File: src/rtl/dds_sweep_ctrl.sv
// dds_sweep_ctrl: steps the DDS control word from start to stop, holding each word for a dwell period.
// Define DDS_SWEEP_BIDIR_EN to add the descending half of a bidirectional sweep.
module dds_sweep_ctrl #(
    parameter int KW = 8,
    parameter int DW = 16
) (
    input  logic          clk,
    input  logic          rst_n,
    input  logic          start,
    input  logic          abort,
    input  logic [KW-1:0] cfg_start,
    input  logic [KW-1:0] cfg_stop,
    input  logic [KW-1:0] cfg_step,
    input  logic [DW-1:0] cfg_dwell,
    input  logic          cfg_cont,
    input  logic          cfg_bidir,
    output logic [KW-1:0] ctrl,
    output logic          ctrl_vld,
    output logic          busy,
    output logic          done,
    output logic          cfg_err
);
    typedef enum logic [1:0] {IDLE, RUN, FIN} state_t;
    state_t state;
    logic pend;
    logic [KW-1:0] start_q, stop_q, step_q, nxt;
    logic [DW-1:0] dwell_q, cnt, hold;
    logic cont_q, go;
    logic [KW:0] up_nxt;
`ifdef DDS_SWEEP_BIDIR_EN
    logic bidir_q, down, turn, dn_ok, nxt_down;
    logic [KW:0] dn_nxt;
`else
    logic unused_bidir;
    assign unused_bidir = cfg_bidir;
`endif
    // a dwell of 0 behaves as 1, so the reload value saturates at 0
    assign hold = (dwell_q == '0) ? '0 : dwell_q - 1'b1;
    always_comb begin
        up_nxt = {1'b0, ctrl} + {1'b0, step_q};
`ifdef DDS_SWEEP_BIDIR_EN
        dn_nxt   = {1'b0, ctrl} - {1'b0, step_q};
        dn_ok    = bidir_q && !dn_nxt[KW] && dn_nxt[KW-1:0] >= start_q;
        turn     = down || up_nxt > {1'b0, stop_q};
        go       = turn ? dn_ok : 1'b1;
        nxt      = turn ? dn_nxt[KW-1:0] : up_nxt[KW-1:0];
        nxt_down = turn && dn_ok;
`else
        go  = up_nxt <= {1'b0, stop_q};
        nxt = up_nxt[KW-1:0];
`endif
    end
    always_ff @(posedge clk or negedge rst_n) begin
        if (!rst_n) begin
            state    <= IDLE;
            pend     <= 1'b0;
            ctrl     <= '0;
            ctrl_vld <= 1'b0;
            busy     <= 1'b0;
            done     <= 1'b0;
            cfg_err  <= 1'b0;
            start_q  <= '0;
            stop_q   <= '0;
            step_q   <= '0;
            dwell_q  <= '0;
            cont_q   <= 1'b0;
            cnt      <= '0;
`ifdef DDS_SWEEP_BIDIR_EN
            bidir_q  <= 1'b0;
            down     <= 1'b0;
`endif
        end else begin
            ctrl_vld <= 1'b0;
            done     <= 1'b0;
            cfg_err  <= 1'b0;
            case (state)
                IDLE: begin
                    // pend marks the cycle between latching the config and emitting the first word
                    if (abort) pend <= 1'b0;
                    else if (pend) begin
                        pend     <= 1'b0;
                        ctrl     <= start_q;
                        ctrl_vld <= 1'b1;
                        busy     <= 1'b1;
                        cnt      <= hold;
                        state    <= RUN;
`ifdef DDS_SWEEP_BIDIR_EN
                        down     <= 1'b0;
`endif
                    end else if (start) begin
                        if (cfg_step == '0 || cfg_start > cfg_stop) cfg_err <= 1'b1;
                        else begin
                            pend    <= 1'b1;
                            start_q <= cfg_start;
                            stop_q  <= cfg_stop;
                            step_q  <= cfg_step;
                            dwell_q <= cfg_dwell;
                            cont_q  <= cfg_cont;
`ifdef DDS_SWEEP_BIDIR_EN
                            bidir_q <= cfg_bidir;
`endif
                        end
                    end
                end
                RUN: begin
                    if (abort) begin
                        state <= IDLE;
                        busy  <= 1'b0;
                    end else if (cnt != '0) cnt <= cnt - 1'b1;
                    else if (go) begin
                        ctrl     <= nxt;
                        ctrl_vld <= 1'b1;
                        cnt      <= hold;
`ifdef DDS_SWEEP_BIDIR_EN
                        down     <= nxt_down;
`endif
                    end else if (cont_q) begin
                        ctrl     <= start_q;
                        ctrl_vld <= 1'b1;
                        cnt      <= hold;
`ifdef DDS_SWEEP_BIDIR_EN
                        down     <= 1'b0;
`endif
                    end else begin
                        state <= FIN;
                        done  <= 1'b1;
                        busy  <= 1'b0;
                    end
                end
                FIN: state <= IDLE;
                default: state <= IDLE;
            endcase
        end
    end
endmodule

File: config.mk
export PLATFORM = ihp-sg13g2
export DESIGN_NAME = dds_sweep_ctrl
export DESIGN_NICKNAME = d
export VERILOG_FILES = /design/src/rtl/dds_sweep_ctrl.sv
export SDC_FILE = /design/constraint.sdc
export NUM_CORES = 1
export LEC_CHECK = 0
export ABC_AREA = 1
export BUFFER_PORTS_ARGS = -buffer_cell sg13g2_buf_2
export CAP_MARGIN = 20
export CORE_UTILIZATION = 40
export DETAILED_ROUTE_END_ITERATION = 10
export SYNTH_ARGS = -nofsm -noshare
export SYNTH_HDL_FRONTEND = slang
export SYNTH_SLANG_ARGS = --single-unit
File: constraint.sdc
create_clock -name clk -period 2.55 [get_ports clk]
set_input_delay 0.3825 -clock clk [delete_from_list [all_inputs] [get_ports clk]]
set_output_delay 0.3825 -clock clk [all_outputs]
set_load 0.01 [all_outputs]
# After elaboration in Yosys (flattened, before gate mapping)

Cells that the tools add are included.
Widths: inputs -> output; s select.

Add/subtract/negate cells: 3
Order comparisons: 2
Equal/unequal tests: 10
Muxes and demuxes: 50
Bitwise logic cells: 3
Reductions and logical operators: 11

Operators with widths:

| cell                  | count |
|---|---|
| $mux 16               | 7 |
| $mux 8                | 6 |
| $pmux 16 s2           | 1 |
| $sub 16x1->16 const B | 2 |
| $mux 1                | 26 |
| $logic_not 16->1      | 1 |
| $pmux 8 s2            | 1 |
| $reduce_bool 16->1    | 1 |
| $reduce_and 5->1      | 3 |
| $mux 2                | 6 |
| $ne 3x3->1 const B    | 4 |
| $reduce_and 6->1      | 2 |
| $add 8x8->9           | 1 |
| $le 9x8->1            | 1 |
| $gt 8x8->1            | 1 |
| $logic_not 8->1       | 1 |
| $ne 2x2->1 const B    | 4 |
| $ne 4x4->1 const B    | 1 |
| $pmux 1 s2            | 2 |
| $pmux 2 s2            | 1 |
| $not 1->1             | 3 |
| $eq 2x1->1 const B    | 1 |
| $logic_not 2->1       | 1 |
| $reduce_bool 2->1     | 1 |
| $logic_or 1x1->1      | 1 |

Register bits after elaboration: 72
Input port bits: 46

# Longest topological paths before layout

Gate-level depths: netlist of run 1.

Word-level depth: 7
Mapped depth: 24
Gate-level depth less buffers: 22

# Worst setup path before layout of run 1

No wires, ideal clock.

Path kind: register -> register
Start point: reg ctrl[0]
End point: reg cnt[13]
Setup time: 0.119 ns
Arrival time: 1.758 ns
Required time: 2.431 ns
Path slack: 0.674 ns
Stages on the path, launching flop included: 23
Buffers on the path: 3
Period minus slack after synthesis: 1.876 ns
Path through: dfrbpq_1 > nand2_1 > o21ai_1 > nand2_1 > nand2_2 > nand2_1 > nand2_2 > nand2_2 > nand2_1 > nand2_2 > nand2_2 > xor2_1 > nand2b_1 > nand2_1 > nand3_1 > buf_4 > nand2_2 > nand3_1 > buf_8 > nand2_2 > buf_16 > nand2_2 > nand2_2

Longest elaborated chain between the ends: 6
Elaborated cells on any way between the ends: 8
Classes of those cells: add/sub (1); order compare (1); eq/ne (1); mux (4); reduce/logical (1)

Ends and longest elaborated chain:

| what                   | line | RTL |
|---|---|---|
| start, declared        | 17   | `output logic [KW-1:0] ctrl,` |
| start signal, assigned | 82   | `ctrl <= start_q;` |
| start signal, assigned | 111  | `ctrl <= nxt;` |
| start signal, assigned | 118  | `ctrl <= start_q;` |
| $add 8x8->9 *          | 40   | `up_nxt = {1'b0, ctrl} + {1'b0, step_q};` |
| $le 9x8->1 *           | 49   | `go = up_nxt <= {1'b0, stop_q};` |
| $mux 16                | 110  | `else if (go) begin` |
| $mux 16                | 109  | `end else if (cnt != '0) cnt <= cnt - 1'b1;` |
| $mux 16                | 106  | `if (abort) begin` |
| $pmux 16 s2            | 76   | `case (state)` |
| end signal, assigned   | 85   | `cnt <= hold;` |
| end signal, assigned   | 109  |  |
| end signal, assigned   | 113  | `cnt <= hold;` |
| end, declared          | 27   | `logic [DW-1:0] dwell_q, cnt, hold;` |

Every way passes the cells marked *; elsewhere a longest branch is shown, timed or not. The select of a mux whose other input is x is not followed.
A chain may end at the register's enable or synchronous reset.

# Worst setup path after layout of run 1

Start point: reg cnt[0]
End point: reg cnt[10]

Longest elaborated chain between the ends: 4
Elaborated cells on any way between the ends: 7
Classes of those cells: add/sub (1); eq/ne (1); mux (3); reduce/logical (2)

Ends and longest elaborated chain:

| what                                                       | line |
|---|---|
| $sub 16x1->16 / $reduce_bool 16->1 (equally long branches) | 109 |
| $mux 16                                                    | 109 |
| $mux 16                                                    | 106 |
| $pmux 16 s2                                                | 76 |

Several ways; a longest one is shown, not always the timed one. The select of a mux whose other input is x is not followed.

==> metrics.cfg, run 1 <==
[outcome]
outcome = complete, but fails checks
violations = fanout limit

[clock_tree]
cts_made_buffers = 17
clock_path_buffers = 2
clk_latency_ns = 0.34
cts_root_buffer = buf_4
cts_resized = 0
hold_buffers = 0
cts_tree = done
cts.clk_slew.worst_paths_ns = 0.03
cts-htree-levels = 4
cts.sinks = 72
postCtsSetupRepairBufs = 0

[grt]
grt_pass1_vias = 3552
grt_pass1_wl_um = 21610
grt_max_degree = 17
overflow = 0
grtUsageTotal_pct = 6.470
antenna_found_initial = 0

[cells_and_area]
final_util_pct = 47.21
postLayoutCellArea_um2 = 8544
layout_commonest_cell = nand2_1
nets = 632
diodes = 0
syn2layout_area_growth_pct = 13.61
drive_gt1_share_pct = 21.96
final_cell_mix = 124 x nand2_1, 72 x dfrbpq_1, 61 x buf_2, 53 x inv_1, 40 x o21ai_1

[sta]
drv_fanout = 1
fin_crit_sh_pct = 87.50
finalSetupTns_ns = 0
worst_slew_pin_slew_ns = 0.3599
rsz0062_at_grt = no
fmax_ghz = 0.4482
hold_viol_final = 0
max-slew-margin-rel_pct = 85.65
fin_worst_skew_ns = 0.005330
fin_crit_ns = 2.231
setup_viol = 0
drv_slew = 0

[critical_path]
crit_path_end_kind = flop
r2r-end = cnt[10]
critical_path.most_common_cell = nor2_2
r2r_slack_ns = 0.32
start_kind = flop
crit_chain = nor2_2, nand2_2, nor2_2, nand2b_2, nor2_2, nand2_2, nor2_2, nand2b_2, nor2_2, nand2b_2, nor2_2, nand2b_2, nor2_2, nand3_1, nor2_2, nand3_1, nand2_2, buf_2, buf_1, buf_1, nand2_1, nand2_1
slowest_delay_ns = 0.22
crit_type = reg2reg
cpMaxStageDelayCell = dfrbpq_1
r2r_start = cnt[0]
rr_worst_depth = 22
path_max_fanout = 8
critPathTopFamily = simple AND/OR/NAND/NOR gates
cp.required_ns = 2.77
critPathBufInv = 3
cp.arrival_ns = 2.45

[drt]
vias = 3354
drtIter0Drc = 166
wl_um = 13410
ant_nets = 0
avgRoutedWirePerCell_um = 22.65
first_pass_iters = 4
viasPerCell = 5.666
drc_errors = 0

[min_path]
hold_class = in2reg
worstHoldStart = abort
hold-path-endpoint = done
hold_depth = 2

[placed_design]
io_buffers = 56
place_hpwl_um = 10330
post_dp_cell_area_um2 = 8109
gp_congestion = 0.5137

[pwr]
p_switching_mw = 1.248
internal_power_mw = 3.112
p_per_area_nw_per_um2 = 510.3
leakage_nw = 640.1
seqPwrFrac_pct = 52.2
pwr-share-comb_pct = 29.4
swShare_pct = 28.62
clockPowerShare_pct = 18.4
max-vdd-ir-drop_v = 0.02244

[floorplan]
die_w_um = 172.1
io_pins = 58
rows = 35
fp.dieH_um = 172.1
coreArea_um2 = 18100
tap_cells = 0
die_area_um2 = 29630
start_util_pct = 41.55

[synthesis]
ys_ff_latch = 72
synth-main-ff-cell = dfrbpq_1
syn_area_um2 = 7521
synth_compound_area_share_pct = 7.283
synth_nets = 539
netlist_instances = 493
yosys_warnings = 1
synthMuxAreaShare_pct = 5.549
synth-xor-area-share_pct = 6.562
synthSimpleGateAreaFrac_pct = 27.62
synth_comb_area_leader = simple AND/OR/NAND/NOR gates
syn_area_per_cell_um2 = 15.25
ys_seq_area_share_pct = 46.90
ys_types = 30

[flow_run]
maxCapViolCount = 0

kinds of logic after synthesis:
group                  count (synthesis)
AO/OA/AOI/OAI                         58
multiplexers                          23
buffers and inverters                 64
AND/OR/NAND/NOR                      242
XOR/XNOR                              34
flip-flops                            72
worst register-to-register path: stages (launching register included):
cell and delay, ns:
dfrbpq_1 0.22, nor2_2 0.10, nand2_2 0.07, nor2_2 0.09, nand2b_2 0.08, nor2_2 0.07, nand2_2 0.08, nor2_2 0.09
nand2b_2 0.07, nor2_2 0.08, nand2b_2 0.07, nor2_2 0.09, nand2b_2 0.08, nor2_2 0.07, nand3_1 0.13, nor2_2 0.08
nand3_1 0.14, nand2_2 0.06, buf_2 0.08, buf_1 0.19, buf_1 0.12, nand2_1 0.04, nand2_1 0.03
synth_stat cells (5+ instances only):
master	instances	share of area [%]
nand2_2	30	4.3
inv_1	45	3.3
nand3_1	27	3.3
o21ai_1	40	4.8
nand2_1	124	12
mux2_1	23	5.5
nand2b_2	5	0.97
buf_1	11	1.1
nor2_2	12	1.7
xnor2_1	16	3.1
a21oi_1	10	1.2
a22oi_1	6	0.87
nor2_1	18	1.7
dfrbpq_1	72	47
nand2b_1	8	0.97
xor2_1	18	3.5
nand4_1	8	1.2
registers in the layout, summed over array words and instances (netlist names):
signal	flops
busy	1
ctrl_vld	1
state	2
cfg_err	1
cont_q	1
pend	1
start_q	8
dwell_q	16
step_q	8
done	1
ctrl	8
cnt	16
stop_q	8
layout make-up:
class | instances | area (um2)
fill | 1105 | 9555
multi-input combinational | 357 | 3536
sequential | 72 | 3527
timing repair buffer | 91 | 778.4
clock buffer | 17 | 391.9
inverter | 47 | 266.7
clock inverter | 8 | 43.55
metrics by stage:
step	cells	power [mW]	hold WS, ns	setup WS (ns)
CTS	592	4.384	0.2071	0.2902
global route	592	4.639	0.1967	0.04938
floorplan	493	3.240	0.2656	0.6736
global placement	566	3.531	0.2776	0.3231
detailed placement	567	3.567	0.2784	0.3052
finish	592	4.360	0.2196	0.3186
power by group through the flow:
stage               combinational [mW]  clock (mW)  sequential, mW
finish                            1.28       0.802            2.28
global route                      1.45       0.868            2.32
CTS                               1.28       0.819            2.28
detailed placement                1.27           0            2.30
global placement                  1.24           0            2.29
floorplan                        0.990           0            2.25
routing by layer:
| metal | up-vias | global-route usage [%] | share of wire, % | routed length, um |
|---|---|---|---|---|
| Metal5 | - | 0 | 0 | 0 |
| Metal4 | 0 | 0 | 2.1 | 275 |
| Metal3 | 48 | 11.10 | 48 | 6400 |
| Metal2 | 1471 | 15.15 | 50 | 6734 |
| Metal1 | 1835 | - | - | - |
worst max-delay path by stage:
stage                    start      end  slack, ns  depth (start not counted)
global route            cnt[0]  cnt[13]       0.05                         22
CTS                 dwell_q[0]  cnt[13]       0.29                         20
finish                  cnt[0]  cnt[10]       0.32                         22
global placement        cnt[0]  cnt[13]       0.32                         22
detailed placement  dwell_q[0]  cnt[13]       0.31                         20
floorplan              ctrl[0]  cnt[13]       0.67                         22
(Power assumes the default switching activity.)
==> run 2: changes to the inputs <==
--- a/config.mk
+++ b/config.mk
@@ -10,6 +10,7 @@
 export CAP_MARGIN = 20
 export CORE_UTILIZATION = 40
 export DETAILED_ROUTE_END_ITERATION = 10
+export PLACE_DENSITY_LB_ADDON = 0.3
 export SYNTH_ARGS = -nofsm -noshare
 export SYNTH_HDL_FRONTEND = slang
 export SYNTH_SLANG_ARGS = --single-unit
==> run 2 against run 1 <==
Effect of this change:
- the flow still finishes with violations (fanout limit)
- worst hold slack about the same
- via count decreased by 1.7%
- register-to-register slack about the same
==> metrics.cfg, run 2 (synthesis gave the netlist of run 1 again) <==
[outcome]
outcome = complete, but fails checks
violations = fanout limit

[drt]
ant_nets = 0  ; unchanged
wl_um = 12660  ; -5.6%
vias = 3296  ; -1.7%
avgRoutedWirePerCell_um = 21.38  ; -5.6%
viasPerCell = 5.568  ; -1.7%
drtIter0Drc = 149  ; -10%
first_pass_iters = 4  ; unchanged
drc_errors = 0  ; unchanged

[clock_tree]
cts_made_buffers = 17  ; unchanged
cts_tree = done
cts-htree-levels = 4  ; unchanged
clk_latency_ns = 0.33  ; about the same
hold_buffers = 0  ; unchanged
cts.clk_slew.worst_paths_ns = 0.03  ; about the same
cts_root_buffer = buf_4
postCtsSetupRepairBufs = 0  ; unchanged
clock_path_buffers = 2  ; unchanged
cts.sinks = 72  ; unchanged

[cells_and_area]
syn2layout_area_growth_pct = 13.75
fillerInstances = 1120  ; +1.4%
diodes = 0  ; unchanged
drive_gt1_share_pct = 22.13  ; +0.17 points
layout_commonest_cell = nand2_1
final_cell_mix = 124 x nand2_1, 72 x dfrbpq_1, 62 x buf_2, 53 x inv_1, 40 x o21ai_1
postLayoutCellArea_um2 = 8555  ; +0.13%
reg.largest.list = cnt: 16 flops, dwell_q: 16 flops
nets = 632  ; unchanged

[pwr]
p_per_area_nw_per_um2 = 505.9  ; -0.85%
max-vdd-ir-drop_v = 0.01640  ; -27%
leakage_nw = 633.7  ; -1.0%
fin_total_pwr_mw = 4.328  ; -0.72%

[critical_path]
cp.required_ns = 2.77  ; about the same
path_max_fanout = 7  ; -1
cp.arrival_ns = 2.45  ; about the same
r2r_start = cnt[0]
crit_path_start = cnt[0]
crit_path_end_kind = flop
start_kind = flop
crit_type = reg2reg

[placed_design]
post_dp_cell_area_um2 = 8118  ; +0.11%
place_ws_ns = 0.2782  ; -0.02707 ns
place_hpwl_um = 10180  ; -1.5%
gp_congestion = 0.5018  ; -2.3%
io_buffers = 56  ; unchanged

[sta]
fin_crit_sh_pct = 87.68  ; +0.18 points
fmax_ghz = 0.4472  ; -0.20%
drv_slew = 0  ; unchanged
worst_slew_pin_slew_ns = 0.3354  ; -0.02455 ns
max-slew-margin-rel_pct = 86.62  ; +0.98 points
rsz0062_at_grt = no
finalSetupTns_ns = 0  ; unchanged
setup_viol = 0  ; unchanged
fin_crit_ns = 2.236  ; +0.004533 ns
fin_worst_skew_ns = 0.005128  ; -0.0002014 ns
hold_viol_final = 0  ; unchanged
drv_fanout = 1  ; unchanged
setup_ws_ns = 0.3141  ; -0.004533 ns
fin_hold_ws_ns = 0.2196  ; +0.00002600 ns

[grt]
grt_pass1_vias = 3503  ; -1.4%
antenna_found_initial = 0  ; unchanged
grt_max_degree = 17  ; unchanged
grtUsageTotal_pct = 6.183  ; -0.29 points
grt_pass1_wl_um = 20880  ; -3.4%
overflow = 0  ; unchanged

[floorplan]
die_area_um2 = 29630  ; unchanged
io_pins = 58  ; unchanged
tap_cells = 0  ; unchanged
die_w_um = 172.1  ; unchanged
fp.dieH_um = 172.1  ; unchanged
coreArea_um2 = 18100  ; unchanged
start_util_pct = 41.55  ; unchanged
rows = 35  ; unchanged

[min_path]
hold_class = in2reg
worstHoldStart = abort

[flow_run]
maxCapViolCount = 0  ; unchanged

## run 2: changes by cell type in the layout (fill, tap and decap cells not counted)
cell / change
buf_2: +1
buf_8: +1
buf_4: -1
buf_1: -1
## run 2: power by group
group,internal [mW],switching [mW]
Clock,0.481,0.306
Combinational,0.578,0.688
Sequential,2.05,0.222
## run 2: final cells by class
cell class	instances	area [um2]	share of cell area [%]
multi-input combinational	357	3536	41.34
sequential	72	3527	41.23
inverter	47	266.7	3.118
clock inverter	8	43.55	0.5090
clock buffer	17	391.9	4.581
timing repair buffer	91	789.3	9.226
## run 2: routing by layer
layer	vias up	wire [um]	track usage, %
Metal4	0	231	0
Metal1	1841	-	-
Metal5	-	0	0
Metal3	41	5679	10.24
Metal2	1414	6747	14.95
## run 2: worst paths after layout
path | end | slack (ns) | cells past startpoint
worst max-delay path | cnt[11] | 0.31 | 21
worst min-delay path | state[1] | 0.22 | 2
worst max register to register | cnt[11] | 0.31 | 21
worst min register to register | busy | 0.29 | 2
max in group asynchronous | ctrl[3] | 1.55 | 4
min in group asynchronous | dwell_q[14] | 0.28 | 1
## run 2: through the flow
stage          util (%)  std cells
2_1_floorplan         -        493
3_3_place_gp      44.85        567
3_5_place_dp      44.85        567
4_1_cts           47.26        592
5_1_grt           47.27        592
6_report          47.27        592
## run 2: timing repair
item | 4_1_cts | 5_1_grt
setup endpoints to repair | 0 | 3
resized for setup | 0 | 1
endpoints found under the hold margin | 0 | 0
## run 2: critical path, cell delays in order (launching register included)
cell and delay [ns]:
dfrbpq_1 0.21, nor2_2 0.10, nand2_2 0.07, nor2_2 0.10, nand2b_2 0.08, nor2_2 0.08, nand2_2 0.08, nor2_2 0.08
nand2b_2 0.07, nor2_2 0.08, nand2b_2 0.07, nor2_2 0.08, nand2b_2 0.07, nor2_2 0.07, nand3_1 0.13, nor2_2 0.08
nand3_1 0.12, buf_1 0.15, buf_2 0.14, buf_1 0.14, nand3_1 0.06, nand2_1 0.05
==> run 3: changes to the inputs <==
--- a/config.mk
+++ b/config.mk
@@ -8,7 +8,7 @@
 export ABC_AREA = 1
 export BUFFER_PORTS_ARGS = -buffer_cell sg13g2_buf_2
 export CAP_MARGIN = 20
-export CORE_UTILIZATION = 40
+export CORE_UTILIZATION = 38
 export DETAILED_ROUTE_END_ITERATION = 10
 export PLACE_DENSITY_LB_ADDON = 0.3
 export SYNTH_ARGS = -nofsm -noshare
==> run 3 against run 2 <==
Effect of this change:
- the flow still finishes with violations (fanout limit)
- largest power group unchanged
- critical path depth up 1
- die area is 4.2% higher
- clock power grew 69%
- register-to-register slack worse by 0.06 ns
- first-iteration DRC count is 26% lower
- via count grew 2.7%
- sequential share of layout area down 1.6 points
- utilization decreased by 0.61 points
- clock-buffer cell count is the same
- maximum frequency shrank 2.6%
- flip-flop and latch count is the same
==> metrics.cfg, run 3 (synthesis gave the netlist of run 1 again) <==
[outcome]
outcome = complete, but fails checks
violations = fanout limit

[floorplan]
fp.dieH_um = 175.7  ; +2.1%
die_area_um2 = 30860  ; +4.2%
coreArea_um2 = 19070  ; +5.4%
start_util_pct = 39.43  ; -2.1 points
tap_cells = 0  ; unchanged
io_pins = 58  ; unchanged
rows = 36  ; +2.9%
die_w_um = 175.7  ; +2.1%

[placed_design]
place_hpwl_um = 10370  ; +1.9%
io_buffers = 56  ; unchanged
gp_congestion = 0.5026  ; +0.16%

[critical_path]
rr_worst_depth = 22  ; +4.8%
start_kind = flop
r2r_start = cnt[0]
cp.required_ns = 2.72  ; -0.05 ns
path_max_fanout = 8  ; +1
slowest_delay_ns = 0.20  ; about the same
cp.arrival_ns = 2.47  ; +0.02 ns
crit_chain = nor2_2, nand2_2, nor2_2, nand2b_2, nor2_2, nand2_2, nor2_2, nand2b_2, nor2_2, nand2b_2, nor2_2, nand2b_2, nor2_2, nand3_1, nand2_2, nand2_2, inv_4, buf_1, nand2_1, o21ai_1, nand3_1, nand2_1
r2r_slack_ns = 0.25  ; -0.06 ns
crit_type = reg2reg
crit_path_end_kind = flop
cpMaxStageDelayCell = dfrbpq_1
critical_path.most_common_cell = nor2_2
r2r-end = cnt[9]

[cells_and_area]
multiInputGateArea_um2 = 3536  ; unchanged
syn2layout_area_growth_pct = 18.34
regArea_um2 = 3527  ; unchanged
layout_commonest_cell = nand2_1
reg.largest.list = cnt: 16 flops, dwell_q: 16 flops
drive_gt1_share_pct = 21.59  ; -0.54 points
fillerInstances = 1150  ; +2.7%
diodes = 0  ; unchanged
final_cell_mix = 124 x nand2_1, 72 x dfrbpq_1, 60 x buf_2, 53 x inv_1, 40 x o21ai_1
nets = 633  ; +0.16%

[grt]
grt_max_degree = 17  ; unchanged
grt_pass1_vias = 3545  ; +1.2%
grtUsageTotal_pct = 6.063  ; -0.12 points
overflow = 0  ; unchanged
grt_pass1_wl_um = 21410  ; +2.5%
antenna_found_initial = 0  ; unchanged

[sta]
worst_slew_pin_slew_ns = 0.3103  ; -0.02507 ns
fin_crit_ns = 2.296  ; +0.05981 ns
drv_slew = 0  ; unchanged
fin_crit_sh_pct = 90.03  ; +2.3 points
max-slew-margin-rel_pct = 87.62  ; +1.0 points
rsz0062_at_grt = no
hold_viol_final = 0  ; unchanged
fmax_ghz = 0.4356  ; -2.6%
setup_viol = 0  ; unchanged
finalSetupTns_ns = 0  ; unchanged
fin_worst_skew_ns = 0.002564  ; -0.002565 ns
drv_fanout = 1  ; unchanged

[drt]
avgRoutedWirePerCell_um = 22.31  ; +4.3%
drc_errors = 0  ; unchanged
drtIter0Drc = 110  ; -26%
vias = 3385  ; +2.7%
first_pass_iters = 4  ; unchanged
wl_um = 13230  ; +4.5%
viasPerCell = 5.708  ; +2.5%
ant_nets = 0  ; unchanged

[pwr]
p_per_area_nw_per_um2 = 548.4  ; +8.4%
leakage_nw = 689.3  ; +8.8%
fin_total_pwr_mw = 4.880  ; +13%
max-vdd-ir-drop_v = 0.008323  ; -49%

[clock_tree]
cts.sinks = 72  ; unchanged
clk_latency_ns = 0.29  ; -0.04 ns
cts-htree-levels = 4  ; unchanged
cts_tree = done
postCtsSetupRepairBufs = 0  ; unchanged
cts_resized = 0  ; unchanged
cts_made_buffers = 17  ; unchanged
cts_root_buffer = buf_8
hold_buffers = 0  ; unchanged
clock_path_buffers = 2  ; unchanged
cts.clk_slew.worst_paths_ns = 0.03  ; about the same

[min_path]
hold_class = in2reg
worstHoldStart = abort
hold-path-endpoint = state[1]
hold_depth = 2  ; unchanged

[flow_run]
maxCapViolCount = 0  ; unchanged

## run 3: changes by cell type in the layout (fill, tap and decap cells not counted), sizes merged
| cell | change |
|---|---|
| buf | +1 |
## run 3: power breakdown
group / total (mW) / switching, mW / internal [mW]
combinational: 1.27 / 0.691 / 0.575
sequential: 2.28 / 0.227 / 2.06
clock: 1.33 / 0.385 / 0.946
## run 3: worst max path at each step
stage	end	startpoint	cells past startpoint
after floorplan	cnt[13]	ctrl[0]	22
after global placement	cnt[8]	cnt[0]	22
after detailed placement	cnt[9]	cnt[0]	22
after CTS	cnt[9]	cnt[0]	22
after global routing	cnt[9]	cnt[0]	22
final	cnt[9]	cnt[0]	22
## run 3: layout make-up
class,instances,area share [%]
sequential,72,39.63
inverter,47,2.997
clock buffer,17,8.420
clock inverter,8,0.4893
multi-input combinational,357,39.74
timing repair buffer,92,8.726
## run 3: through the flow
stage                     cells  hold slack [ns]  utilization (%)  instance area (um2)  setup WS (ns)
final                       593           0.2604            46.66                 8900         0.2543
after global routing        593           0.2361            46.66                 8900        0.01291
after CTS                   593           0.2456            46.66                 8900         0.2409
after detailed placement    568           0.2799            42.50                 8107         0.2934
after global placement      568           0.2781            42.50                 8107         0.3427
after floorplan             493           0.2656                -                 7521         0.6736
## run 3: layer usage
layer | vias to the layer above | GRT usage, % | wire [um]
Metal4 | 2 | 0 | 263
Metal1 | 1835 | - | -
Metal3 | 51 | 10.03 | 6018
Metal5 | - | 0 | 1
Metal2 | 1497 | 14.72 | 6943
## run 3: worst max-delay path, delay by kind of cell, from the launching register on
family                 cells  cell delay, ns
and+or+nand+nor           19            1.74
DFF                        1            0.20
buffers and inverters      2            0.18
AOI/OAI and AO/OA          1            0.07
